[config.mk]
export PLATFORM = asap7
export DESIGN_NAME = bcd_to_bin
export DESIGN_NICKNAME = d
export VERILOG_FILES = /design/src/rtl/bcd_to_bin.sv
export SDC_FILE = /design/constraint.sdc
export NUM_CORES = 1
export LEC_CHECK = 0
export BUFFER_PORTS_ARGS = -buffer_cell BUFx3_ASAP7_75t_R
export CAP_MARGIN = 0
export CORE_UTILIZATION = 45
export CORNER = BC
export CTS_BUF_LIST = BUFx8_ASAP7_75t_R
export CTS_CLUSTER_DIAMETER = 8
export DETAILED_ROUTE_END_ITERATION = 10
export GPL_TIMING_DRIVEN = 0
export PLACE_DENSITY = 0.68
export SLEW_MARGIN = 20
export SYNTH_ARGS = -nofsm -noshare
export SYNTH_HDL_FRONTEND = slang
export SYNTH_SLANG_ARGS = --single-unit
[constraint.sdc]
# times in ps, capacitances in fF
create_clock -name clk -period 140 [get_ports clk]
set_input_delay 0 -clock clk [delete_from_list [all_inputs] [get_ports clk]]
set_output_delay 0 -clock clk [all_outputs]
set_load 1 [all_outputs]
[src/rtl/bcd_to_bin.sv]
// Sequential BCD-to-binary converter (reverse double dabble).
// Start-pulse / done-pulse handshake around a small FSM.
module bcd_to_bin #(
  parameter int N_DIG = 2,
  parameter int W_BIN = 7
) (
  input  logic               clk,
  input  logic               rst,
  input  logic               in_init,
  input  logic [4*N_DIG-1:0] in_BCD,
  output logic [W_BIN-1:0]   out_BIN,
  output logic               out_DONE,
  output logic               out_BUSY,
  output logic               out_ERR
);

  localparam int BW = 4 * N_DIG;
  localparam int CW = (W_BIN > 1) ? $clog2(W_BIN) : 1;
  localparam logic [CW-1:0] LAST = CW'(W_BIN - 1);

  function automatic longint f_pow10(input int n);
    longint p;
    p = 1;
    for (int i = 0; i < n; i++) p = p * 10;
    return p;
  endfunction

  if ((longint'(1) << W_BIN) < f_pow10(N_DIG)) begin : g_width_chk
    $error("bcd_to_bin: W_BIN too small for N_DIG");
  end

  typedef enum logic [2:0] {
    S_IDLE    = 3'd0,
    S_CHECK   = 3'd1,
    S_SHIFT   = 3'd2,
    S_CORRECT = 3'd3,
    S_DONE    = 3'd4
  } state_t;

  state_t           r_state;
  logic [CW-1:0]    r_cnt;
  logic [BW-1:0]    r_bcd;
  logic [W_BIN-1:0] r_bin;
  logic [W_BIN-1:0] r_out;
  logic             r_done;
  logic             r_busy;
  logic             r_err;

  function automatic logic f_bad(input logic [BW-1:0] b);
    logic bad;
    bad = 1'b0;
    for (int i = 0; i < N_DIG; i++)
      if (b[4*i +: 4] > 4'd9) bad = 1'b1;
    return bad;
  endfunction

  // Digits that picked up a shifted-in 8 really hold 5 more: take 3 back.
  function automatic logic [BW-1:0] f_fix(input logic [BW-1:0] b);
    logic [BW-1:0] r;
    r = b;
    for (int i = 0; i < N_DIG; i++)
      if (b[4*i +: 4] >= 4'd8) r[4*i +: 4] = b[4*i +: 4] - 4'd3;
    return r;
  endfunction

  logic w_bad;
  assign w_bad = f_bad(r_bcd);

  always_ff @(posedge clk) begin
    if (rst) begin
      r_state <= S_IDLE;
      r_cnt   <= '0;
      r_bcd   <= '0;
      r_bin   <= '0;
      r_out   <= '0;
      r_done  <= 1'b0;
      r_busy  <= 1'b0;
      r_err   <= 1'b0;
    end else begin
      r_done <= 1'b0;
      case (r_state)
        S_IDLE: begin
          if (in_init) begin
            r_bcd   <= in_BCD;
            r_bin   <= '0;
            r_cnt   <= '0;
            r_err   <= 1'b0;
            r_busy  <= 1'b1;
            r_state <= S_CHECK;
          end
        end
        S_CHECK: begin
          if (w_bad) begin
            r_err   <= 1'b1;
            r_out   <= '0;
            r_done  <= 1'b1;
            r_state <= S_DONE;
          end else begin
            r_state <= S_SHIFT;
          end
        end
        S_SHIFT: begin
          {r_bcd, r_bin} <= {r_bcd, r_bin} >> 1;
          r_state        <= S_CORRECT;
        end
        S_CORRECT: begin
          r_bcd <= f_fix(r_bcd);
          if (r_cnt == LAST) begin
            r_out   <= r_bin;
            r_done  <= 1'b1;
            r_state <= S_DONE;
          end else begin
            r_cnt   <= r_cnt + 1'b1;
            r_state <= S_SHIFT;
          end
        end
        S_DONE: begin
          r_busy  <= 1'b0;
          r_state <= S_IDLE;
        end
        default: begin
          r_busy  <= 1'b0;
          r_state <= S_IDLE;
        end
      endcase
    end
  end

  assign out_BIN  = r_out;
  assign out_DONE = r_done;
  assign out_BUSY = r_busy;
  assign out_ERR  = r_err;

endmodule
Yosys cells after proc, flatten, opt, wreduce, memory -nomap -nowiden
Index checks and enable logic that the tools add are counted.
W data, S select, Z words.
{ "totals": {"ff_bits": 31, "inputBits": 11, "out_inout_bits": 10} }
{ "op_classes": {"add_sub_neg": 3, "order_cmp": 4, "eq_ne": 10, "mux": 26, "bitwise_logic": 1, "n_reduce_logical": 14} }
{ "ops": {"columns": ["cell", "n"], "rows": [
  ["$pmux W7 S2", 2],
  ["$pmux W8 S3", 1],
  ["$mux W7", 3],
  ["$mux W3", 5],
  ["$reduce_and A3 Y1", 5],
  ["$ne A2 B2 Y1 const B", 6],
  ["$pmux W3 S4", 1],
  ["$ge A4 B4 Y1 const B", 2],
  ["$gt A4 B4 Y1 const B", 2],
  ["$mux W4", 2],
  ["$mux W8", 1],
  ["$reduce_bool A2 Y1", 4],
  ["$sub A4 B2 Y4 const B", 2],
  ["$mux W1", 7],
  ["$eq A3 B2 Y1 const B", 2],
  ["$pmux W1 S2", 3],
  ["$pmux W3 S2", 1],
  ["$reduce_and A2 Y1", 2],
  ["$add A3 B1 Y3 const B", 1],
  ["$eq A3 B1 Y1 const B", 1],
  ["$eq A3 B3 Y1 const B", 1],
  ["$logic_not A3 Y1", 1],
  ["$reduce_bool A3 Y1", 1],
  ["$reduce_or A3 Y1", 1],
  ["$not A1 Y1", 1]
]} }

Depth between registers and ports, before layout
Gate-level depths: netlist (run 1).
{ "depth": {"ltp_word": 5, "depth_mapped": 6, "ltp_nobuf": 5} }

Worst setup path before layout (run 1)
OpenSTA, ideal clock, no wires.
{ "synth_timing": {"kind": "register to register", "from": "register r_state[2]", "to": "register r_cnt[2]", "arrival_time_ps": 149.0, "required_time_ps": 125.0, "slack_ps": -24.0, "stages_incl_launch_ff": 6, "synth_period_minus_slack_ps": 164.0, "cell_sequence": "DFFHQNx1 > INVx1 > OR3x1 > OR3x1 > XOR2x2 > AND2x2"} }
{ "synth_via": {"elab_chain_cells": 3, "elab_cells_between_ends": 7, "classes_between": "eq/ne: 3; mux: 1; reduce/logical: 3"} }
{ "synth_lines": {"columns": ["item", "line_no", "source"], "rows": [
  ["from (decl)", "40", "state_t r_state;"],
  ["from (signal assigned)", "71", "r_state <= S_IDLE;"],
  ["from (signal assigned)", "89", "r_state <= S_CHECK;"],
  ["from (signal assigned)", "97", "r_state <= S_DONE;"],
  ["$eq A3 B2 Y1 / $logic_not A3 Y1 (equally long branches)", "81", "case (r_state)"],
  ["$ne A2 B2 Y1 (no source line) / $reduce_bool A2 Y1 (equally long branches)", null, null],
  ["$reduce_and A3 Y1 (no source line)", null, null],
  ["to (signal assigned)", "113", "r_cnt <= r_cnt + 1'b1;"],
  ["to (decl)", "41", "logic [CW-1:0] r_cnt;"]
]} }
Several ways; a longest one is shown, not always the timed one.
A chain may end at the register's enable or synchronous reset.

Final worst setup path (run 1)
Ends and elaborated chain as after synthesis.

==> results.md, run 1 <==
* Status: finished, violations left
* Failing checks: negative setup slack
* Switching share of power at just under 30%
* Max-cap violation count at 0
* Pre-CTS setup slack at -27.5 ps
* Synth cell types at 31
* Worst-Skew Late Latency at about 36 ps
* Share of synthesized registers carrying an async set or reset at 0%
* Worst min-delay path class: input port to flop
* Minimum clock period at 162 ps
* Io pins at 21
* CTS Root Cell: BUFx8
* RePlAce Congestion at between 0.5 and 0.6
* Clk sinks at 31
* Slowest-stage cell, CP: DFFHQNx1
* Worst slew pin tran at 46.8 ps
* Routed M2 length at 178 µm
* Initial Util at a little under half
* Vias at about 1700
* Req. time, crit path at 169 ps
* Area leader, netlist: DFFHQNx1
* Clock transition at path regs at 11 ps
* Reg power frac at 39.1%
* GRT Total Usage at 6.49%
* Setup violators final at 27
* Htree depth at 2
* Slowest Stage Delay on Critical Path at 45 ps
* Yosys reg bits at 31
* Chip Height at 9.16 µm
* DRT antenna net count at 0
* Remaining DRCs at 0
* Core Util, Final at 60.0%
* Top_reg_cell synth: DFFHQNx1
* Crit path DAT at 191 ps
* PnR worst setup slack at -21.6 ps
* Leakage power at 20.3 nW
* Fill cell count at 241
* Fin. Hold Viols at 0
* Most common library cells after synthesis: DFFHQNx1 (31), INVx1 (19), OAI22x1 (14)
* Highest metal layer with signal wires: M5
* Mapped Area at 23.1 µm²
* Worst ir drop on vdd at 8570 µV
* CP startpoint kind: flop
* Die ar. at 83.9 µm²
* Vias/cell at 6.10
* Clock skew at around 1.8 ps
* Number of global-route vias before repair at approximately 1600
* CTS tree: done
* Maximum clock path buffer count at 2
* Number of iterations in the first detailed-routing pass at 4
* Part of the cycle the worst path needs at 115%
* Combinational share of power at 29.8%
* Ys Warns at 1
* Setup_tns at -305 ps
* CP Cell Sequence: INVx1, OR3x2, OR3x1, XOR2x2, AND2x2
* Global-route wire length before repair at 708 µm
* Std-Cell Rows at 26
* Dpl hpwl at 296 µm
* Switch Pwr at 289 µW
* Share of the synthesized area in the top cell type at between 30% and 40%
* Fin nets at 230
* Core Area at 50.0 µm²
* WL M4 at 30 µm
* Most common cell in the netlist: DFFHQNx1
* Largest net degree at the start of global routing at 12
* Net count after synthesis at 181
* Diode count at 0
* M3 Wirelength at about 200 µm
* Share of cells above drive strength 1 at 51.4%
* Final Max Slew Viols at 0
* Crit Path Class: flop to flop
* Pint at between 700 and 800 µW
* FMAX at approximately 6200 MHz
* IO Port Bufs at 19
* Clock power share at 31.1%
* Cts bufs inserted at 5
* Die width at 9.16 µm
* Pwr dens at 33000 mW/mm²
* Iter 0 DRT Violations at 38
* Largest cells by area after synthesis: DFFHQNx1 (39%), OAI22x1 (8.8%), OA211x2 (6.6%), AND2x2 (4.2%), AO21x1 (3.8%)
* Area Growth Syn to Fin at 30.1%
* Avg Inst Size Synth at 0.136 µm²
* Final total power at 991 µW
* RSZ-0062 raised after global routing: yes
* Max transition margin at between 80% and 90%
* Syn Inst Count at 170
* Gr ovfl total at 0
* WHS at approximately 3.8 ps
* Critical path fanouts, max at 5
* CP endpoint kind: flop
* DR WL/cell at about 1.6 µm
* Sequential share of the synthesized area at a little under 40%
* Final WL at 430 µm
==> layer usage <==
layer / up-vias / track usage (%)
M4: 20 / 2.35
M5: 0 / 2.65
M2: 885 / 14.3
M6: 0 / 0
M3: 65 / 12.4
M1: 690 / -
M7: - / 0
==> through the flow <==
| stage | cell area (µm²) | cells |
|---|---|---|
| 2_1_floorplan | 23.2 | 170 |
| 3_3_place_gp | 26.4 | 241 |
| 3_5_place_dp | 26.4 | 241 |
| 4_1_cts | 29.8 | 270 |
| 5_1_grt | 30.0 | 272 |
| 6_report | 30.0 | 272 |
==> registers in the layout (all words and copies together) (netlist names) <==
name,cells
out_ERR,1
out_BIN,7
r_cnt,3
r_state,3
out_BUSY,1
r_bin,7
out_DONE,1
r_bcd,8
==> path summary, 6_finish.rpt <==
check,slack [ps],start,endpoint,depth (start not counted)
worst max-delay path,-22,r_state[2],r_cnt[2],5
worst min-delay path,4,in_BCD[7],r_bcd[7],3
worst max register to register,-22,r_state[2],r_cnt[2],5
worst min register to register,36,out_BIN[6],out_BIN[6],1
==> critical path: cells and delay by family (launching register included) <==
family                    cells  cell delay, ps
xor gates and xnor gates      1              25
and+or+nand+nor               3              71
buffers and inverters         1              13
DFF                           1              45
==> kinds of logic (layout without fill, tap and decap cells) <==
family | Yosys count | after routing | share of synthesized area (%)
AOI/OAI and AO/OA | 53 | 53 | 27.6
xor gates and xnor gates | 4 | 4 | 2.78
buffers and inverters | 31 | 81 | 9.16
DFF | 31 | 31 | 39.2
and+or+nand+nor | 51 | 51 | 21.3
==> cell usage in the layout (no fill, tap or decap), types with 2 or more instances in the layout <==
cell type / count
AND2x2: 11
AND3x1: 4
AND4x1: 3
AND4x2: 3
AO21x1: 10
AO221x1: 2
AOI21x1: 5
BUFx2: 11
BUFx3: 28
BUFx6f: 13
BUFx8: 5
DFFHQNx1: 30
INVx1: 18
INVx4: 2
NAND2x1: 9
NAND2x2: 4
NOR2x1: 5
OA211x2: 13
OA21x2: 7
OAI22x1: 14
OR3x1: 5
OR3x2: 2
XOR2x2: 3
==> power by group through the flow <==
stage                     clock (mW)  sequential [mW]  combinational, mW
after floorplan                    0            0.395              0.217
after detailed placement           0            0.398              0.247
after CTS                      0.310            0.388              0.288
after global placement             0            0.397              0.244
final                          0.308            0.388              0.296
after global routing           0.319            0.389              0.306
==> final cells by class <==
type / count / area [µm²] / share of cell area, %
buffer: 10 / 1.28 / 4.27
clock buffer: 5 / 0.875 / 2.91
clock inverter: 3 / 0.233 / 0.777
inverter: 20 / 0.977 / 3.25
multi-input combinational: 108 / 12.1 / 40.3
sequential: 31 / 9.05 / 30.2
tap: 52 / 1.52 / 5.05
timing repair buffer: 43 / 3.98 / 13.3
==> what timing repair did <==
| item | 4_1_cts | 5_1_grt |
|---|---|---|
| hold buffers | 9 | 0 |
| endpoints found under the hold margin | 10 | 0 |
| gates resized for setup | 13 | 5 |
| pin swaps | 11 | 9 |
| cloned | 1 | 0 |
| setup endpoints to repair | 23 | 29 |
| setup buffers | 11 | 3 |
(Power assumes the default switching activity.)
==> run 2, diff against run 1 <==
--- a/config.mk
+++ b/config.mk
@@ -5,8 +5,8 @@
 export SDC_FILE = /design/constraint.sdc
 export NUM_CORES = 1
 export LEC_CHECK = 0
+export ABC_AREA = 1
 export BUFFER_PORTS_ARGS = -buffer_cell BUFx3_ASAP7_75t_R
-export CAP_MARGIN = 0
 export CORE_UTILIZATION = 45
 export CORNER = BC
 export CTS_BUF_LIST = BUFx8_ASAP7_75t_R
@@ -14,7 +14,7 @@
 export DETAILED_ROUTE_END_ITERATION = 10
 export GPL_TIMING_DRIVEN = 0
 export PLACE_DENSITY = 0.68
-export SLEW_MARGIN = 20
+export SLEW_MARGIN = 15
 export SYNTH_ARGS = -nofsm -noshare
 export SYNTH_HDL_FRONTEND = slang
 export SYNTH_SLANG_ARGS = --single-unit
==> results.md, run 2 <==
* Req. time, crit path at 166 ps (-2 ps)
* Status: finished, violations left
* CP endpoint kind: flop
* Syn Inst Count at 229 (+35%)
* Iter 0 DRT Violations at 20 (-47%)
* Fin nets at 296 (+29%)
* Clk sinks at 31 (unchanged)
* Worst-Skew Late Latency at 36 ps (about the same)
* Commonest non-fill, non-tap cell in the layout: INVx1
* Remaining DRCs at 0 (unchanged)
* Worst ir drop on vdd at 6880 µV (-20%)
* Diode count at 0 (unchanged)
* Die width at 9.98 µm (+8.9%)
* Net count after synthesis at 240 (+33%)
* Most common cell in the netlist: INVx1
* FMAX at 6270 MHz (+1.3%)
* Htree depth at 2 (unchanged)
* Critical Path Sink: r_bcd[0]
* Global-route wire length before repair at 835 µm (+18%)
* Clock transition at path regs at 11 ps (about the same)
* Fin. Hold Viols at 0 (unchanged)
* Io pins at 21 (unchanged)
* Sequential share of the synthesized area at 31.6% (-7.6 points)
* Critical path fanouts, max at 5 (unchanged)
* Slowest Stage Delay on Critical Path at 53 ps (+8 ps)
* Share of the synthesized area in the top cell type at 31.6% (-7.6 points)
* Max reg flops at 8 (unchanged)
* PnR worst setup slack at -19.6 ps (+2.02 ps)
* Worst slew pin tran at 71.6 ps (+24.9 ps)
* CP Cell Sequence: INVx3, NOR2x2, BUFx6f, NOR2x1, AOI21x1, AND2x2, AOI21x1
* Synth cell types at 24 (-23%)
* CTS Root Cell: BUFx8
* Share of synthesized registers carrying an async set or reset at 0% (unchanged)
* Final WL at 492 µm (+14%)
* Avg Inst Size Synth at 0.125 µm² (-7.9%)
* GRT Total Usage at 6.55% (+0.055 points)
* Largest Register: r_bcd
* Pre-CTS setup slack at -33.1 ps (-5.58 ps)
* RePlAce Congestion at 0.526 (+0.29%)
* Core Area at 62.2 µm² (+24%)
* Minimum clock period at 160 ps (-2.02 ps)
* Maximum clock path buffer count at 2 (unchanged)
* Worst reg2reg path depth at 7 (+2)
* Top Family by Delay on Critical Path: flip-flops
* Max transition margin at 77.6% (-7.8 points)
* Part of the cycle the worst path needs at 114% (-1.4 points)
* Std-Cell Rows at 29 (+12%)
* Largest net degree at the start of global routing at 11 (-1)
* Ys Warns at 1 (unchanged)
* Setup violators final at 30 (+11%)
* Share of cells above drive strength 1 at 35.4% (-16 points)
* Worst path depth at 7 (+2)
* Most common library cells after synthesis: INVx1 (37), DFFHQNx1 (31), NOR2x1 (28)
* WL M4 at 22 µm (-27%)
* Crit. Startpoint: r_state[2]
* Area Growth Syn to Fin at 27.8%
* IO Port Bufs at 19 (unchanged)
* Final total power at 1.08 mW (+8.8%)
* Worst min-delay path class: input port to flop
* Slowest-stage cell, CP: DFFHQNx2
* Top_reg_cell synth: DFFHQNx1
* Worst R2R Setup Slack at -20 ps (+2 ps)
* Core Util, Final at 58.9% (-1.1 points)
* CP bufs+invs at 2 (+1)
* Worst hold start: in_BCD[4]
* Pwr dens at 29500 mW/mm² (-11%)
* Leakage power at 23.5 nW (+16%)
* Number of iterations in the first detailed-routing pass at 4 (unchanged)
* Routed M2 length at 198 µm (+11%)
* Chip Height at 9.98 µm (+8.9%)
* Vias/cell at 5.74 (-6.0%)
* Vias at 1968 (+19%)
* Crit path DAT at 186 ps (-5 ps)
* CP startpoint kind: flop
* Worst R2R Start: r_state[2]
* Crit-path most repeated cell: AOI21x1
* CTS tree: done
* Largest cells by area after synthesis: DFFHQNx1 (32%), AOI21x1 (11%), NOR2x1 (8.6%), OAI21x1 (7.3%), NAND3x1 (6.2%)
* DR WL/cell at 1.43 µm (-9.3%)
* Initial Util at 46.0% (-0.076 points)
* Area leader, netlist: DFFHQNx1
* Die ar. at 99.5 µm² (+19%)
* Worst r2r dst: r_bcd[0]
* Number of global-route vias before repair at 1838 (+13%)
* Gr ovfl total at 0 (unchanged)
* Failing checks: negative setup slack
* Max-cap violation count at 0 (unchanged)
* M3 Wirelength at 255 µm (+25%)
* Yosys reg bits at 31 (unchanged)
* RSZ-0062 raised after global routing: yes
* Dpl hpwl at 345 µm (+17%)
* Cts bufs inserted at 5 (unchanged)
* Fill cell count at 348 (+44%)
* Commonest cells after routing, fill and taps aside: INVx1 (36), BUFx3 (35), DFFHQNx1 (28)
* DRT antenna net count at 0 (unchanged)
* Clock skew at 1.85 ps (+0.0114 ps)
* Mapped Area at 28.6 µm² (+24%)
* Crit Path Class: flop to flop
* Final Max Slew Viols at 0 (unchanged)
[run 2: cell count changes after synthesis, moves of 8 or more]
cell	change
AOI22x1	+8
OAI22x1	-14
OAI21x1	+17
NAND3x1	+11
INVx1	+18
NOR2x1	+23
OA211x2	-13
AOI21x1	+22
[run 2: worst reg2reg max path: stages, from the launching register on]
cell and delay (ps):
DFFHQNx2 53, INVx3 15, NOR2x2 21, BUFx6f 21, NOR2x1 10, AOI21x1 7
AND2x2 17, AOI21x1 8
[run 2: cell families after synthesis]
| group | Yosys count | share of synthesized area [%] |
|---|---|---|
| AO/OA/AOI/OAI | 70 | 28.0 |
| AND/OR/NAND/NOR | 76 | 28.9 |
| buffers and inverters | 48 | 9.32 |
| flip-flops | 31 | 31.6 |
| XOR/XNOR | 4 | 2.24 |
[run 2: through the flow]
| stage | hold WS, ps | std cells | TNS (ps) | area (µm²) |
|---|---|---|---|---|
| after floorplan | 4.43 | 229 | -377 | 28.9 |
| after global placement | 17.2 | 306 | -671 | 32.2 |
| after detailed placement | 17.4 | 306 | -674 | 32.2 |
| after CTS | 0.152 | 340 | -320 | 36.3 |
| after global routing | 1.42 | 343 | -481 | 36.6 |
| final | 0.571 | 343 | -358 | 36.6 |
[run 2: metal layers]
metal | up-vias | GRT usage [%] | part of all wire, %
M1 | 849 | - | -
M2 | 1049 | 14.1 | 40
M3 | 51 | 13.6 | 52
M4 | 19 | 1.81 | 4.5
M5 | 0 | 2.23 | 3.0
M6 | 0 | 0 | 0
M7 | - | 0 | 0
[run 2: what timing repair did]
item,in CTS,in global routing
setup buffers,17,3
gates resized for setup,14,1
pin swaps,9,5
gates cloned,4,0
endpoints found under the setup margin,29,30
hold buffers,6,0
endpoints found under the hold margin,6,0
[run 2: how the worst min path moves through the flow]
| stage | cells past startpoint | slack [ps] | end |
|---|---|---|---|
| after CTS | 5 | 0.2 | r_bcd[4] |
| final | 5 | 0.6 | r_bcd[4] |
| after global placement | 3 | 17 | r_bcd[7] |
| after global routing | 5 | 1 | r_bcd[4] |
| after detailed placement | 3 | 17 | r_bcd[7] |
| after floorplan | 2 | 4 | r_bcd[7] |
[run 2: power breakdown]
group | internal [mW] | total (mW) | switching [mW] | leakage, nW
combinational | 0.165 | 0.389 | 0.224 | 17.5
sequential | 0.372 | 0.400 | 0.0284 | 5.19
clock | 0.167 | 0.289 | 0.122 | 0.826
[run 2: area by class of cell]
cell class | count | area, µm² | area share [%]
clock inverter | 2 | 0.117 | 0.319
sequential | 31 | 9.08 | 24.8
timing repair buffer | 47 | 4.32 | 11.8
clock buffer | 5 | 0.875 | 2.39
buffer | 8 | 0.948 | 2.59
inverter | 40 | 1.92 | 5.26
multi-input combinational | 152 | 17.6 | 48.2
tap | 58 | 1.69 | 4.62
==> run 3, diff against run 2 <==
--- a/config.mk
+++ b/config.mk
@@ -7,6 +7,7 @@
 export LEC_CHECK = 0
 export ABC_AREA = 1
 export BUFFER_PORTS_ARGS = -buffer_cell BUFx3_ASAP7_75t_R
+export CORE_MARGIN = 0.5
 export CORE_UTILIZATION = 45
 export CORNER = BC
 export CTS_BUF_LIST = BUFx8_ASAP7_75t_R
==> results.md, run 3 (synthesis results as in run 2) <==
* Worst ir drop on vdd at 7290 µV (+5.9%)
* WHS at 0.937 ps (+0.366 ps)
* Die width at 8.98 µm (-10%)
* Leakage power at 25.3 nW (+7.2%)
* Slowest Stage Delay on Critical Path at 53 ps (about the same)
* CTS tree: done
* Max reg flops at 8 (unchanged)
* Non-Filler Instances at 352 (+2.6%)
* DR WL/cell at 1.40 µm (-2.4%)
* Crit. Startpoint: r_state[2]
* Gr ovfl total at 0 (unchanged)
* Setup violators final at 29 (-3.3%)
* Vias at 1995 (+1.4%)
* GRT Total Usage at 8.20% (+1.7 points)
* Largest net degree at the start of global routing at 11 (unchanged)
* Commonest cells after routing, fill and taps aside: BUFx3 (42), INVx1 (36), DFFHQNx1 (28)
* Commonest non-fill, non-tap cell in the layout: BUFx3
* IO Port Bufs at 19 (unchanged)
* Clock skew at 1.63 ps (-0.224 ps)
* Dpl hpwl at 337 µm (-2.3%)
* Initial Util at 46.4% (+0.32 points)
* Maximum clock path buffer count at 2 (unchanged)
* Area Growth Syn to Fin at 32.7%
* Worst slew pin tran at 72.5 ps (+0.856 ps)
* Post-route cell area at 38.0 µm² (+3.8%)
* Number of global-route vias before repair at 1901 (+3.4%)
* Core Util, Final at 61.5% (+2.6 points)
* Worst reg2reg path depth at 6 (-1)
* Largest Register: r_bcd
* CP startpoint kind: flop
* Minimum clock period at 158 ps (-1.11 ps)
* Htree depth at 2 (unchanged)
* Req. time, crit path at 166 ps (about the same)
* Slowest-stage cell, CP: DFFHQNx2
* Global-route wire length before repair at 820 µm (-1.8%)
* CP endpoint kind: flop
* Cell area after placement at 32.2 µm² (unchanged)
* Crit path DAT at 185 ps (-2 ps)
* Number of iterations in the first detailed-routing pass at 3 (-1)
* PnR worst setup slack at -18.5 ps (+1.11 ps)
* Worst min-delay path class: input port to flop
* Fin nets at 304 (+2.7%)
* RSZ-0062 raised after global routing: yes
* Part of the cycle the worst path needs at 113% (-0.79 points)
* Std-Cell Rows at 29 (unchanged)
* Chip Height at 8.98 µm (-10%)
* Worst hold start: in_BCD[4]
* Pwr dens at 29200 mW/mm² (-0.89%)
* Cells after DPL at 306 (unchanged)
* Clk sinks at 31 (unchanged)
* Cts bufs inserted at 5 (unchanged)
* Vias/cell at 5.67 (-1.2%)
* FMAX at 6310 MHz (+0.70%)
* WHS Path Cells at 5 (unchanged)
* Diode count at 0 (unchanged)
* Worst R2R Setup Slack at -18 ps (about the same)
* Failing checks: negative setup slack
* Top Family by Delay on Critical Path: flip-flops
* Max transition margin at 77.4% (-0.27 points)
* Final Max Slew Viols at 0 (unchanged)
* DRT antenna net count at 0 (unchanged)
* Io pins at 21 (unchanged)
* Clock transition at path regs at 11 ps (about the same)
* Max-cap violation count at 0 (unchanged)
* RePlAce Congestion at 0.528 (+0.25%)
* Remaining DRCs at 0 (unchanged)
* CP bufs+invs at 2 (unchanged)
* Die ar. at 80.6 µm² (-19%)
* Critical path fanouts, max at 7 (+2)
* Fin. Hold Viols at 0 (unchanged)
* Share of cells above drive strength 1 at 39.5% (+4.0 points)
* Worst R2R Start: r_state[2]
* CP Cell Sequence: INVx3, NOR2x2, NAND2x1, NAND2x2, BUFx3, AOI21x1
* Iter 0 DRT Violations at 19 (-5.0%)
* CTS Root Cell: BUFx8
* Final WL at 493 µm (+0.20%)
* Worst path depth at 6 (-1)
* Status: finished, violations left
* Core Area at 61.7 µm² (-0.68%)
* Worst-Skew Late Latency at 35 ps (about the same)
* Crit Path Class: flop to flop
run 3: changes by cell type in the layout (fill, tap and decap cells not counted):
cell     previous run  this run
BUFx3              35        42
NOR2x1             27        22
NOR2x2              4         9
BUFx6f              9        12
BUFx4f              2         0
NAND3x1            11         9
NAND3x2             0         2
INVx2               2         3
INVx4               1         0
INVx5               0         1
NAND2x1            10        11
NAND2x2            12        11
run 3: power by group:
group | switching, mW | internal [mW]
combinational | 0.235 | 0.186
clock | 0.121 | 0.167
sequential | 0.0284 | 0.372
total | 0.384 | 0.725
run 3: what timing repair did:
action | 4_1_cts | 5_1_grt
setup buffers | 9 | 20
endpoints found under the setup margin | 30 | 30
hold buffers | 6 | 0
endpoints found under the hold margin | 4 | 0
gates resized for setup | 8 | 13
pin swaps | 6 | 13
gates cloned | 2 | 1
run 3: worst min-delay path, stage by stage:
cell	delay (ps)
BUFx3	10
OA21x2	11
AO21x1	12
NOR2x1	7
AOI21x1	7
run 3: metrics by stage:
step,setup WS [ps],setup TNS [ps],power [mW]
6_report,-18.5,-382,1.11
3_3_place_gp,-32.7,-684,0.722
5_1_grt,-23.6,-506,1.14
2_1_floorplan,-19.3,-377,0.687
4_1_cts,-18.4,-382,1.05
3_5_place_dp,-33.4,-696,0.723
run 3: final timing paths:
check,to
min reg2reg,out_BIN[0]
min,r_bcd[4]
max,r_bcd[0]
max reg2reg,r_bcd[0]
run 3: layout make-up:
cell class	count	area (µm²)
Sequential cell	31	9.08
Buffer	8	0.948
Fill cell	322	23.8
Timing Repair Buffer	55	5.13
Multi-Input combinational cell	152	18.1
Inverter	40	1.97
Tap cell	58	1.69
Clock buffer	5	0.875
Clock inverter	3	0.146
run 3: per-layer routing:
| layer | vias up | track usage [%] | wire, µm |
|---|---|---|---|
| M2 | 1062 | 19.1 | 213 |
| M6 | 0 | 0 | 0 |
| M4 | 19 | 1.84 | 16 |
| M5 | 0 | 2.85 | 14 |
| M7 | - | 0 | 0 |
| M1 | 864 | - | - |
| M3 | 50 | 16.0 | 248 |
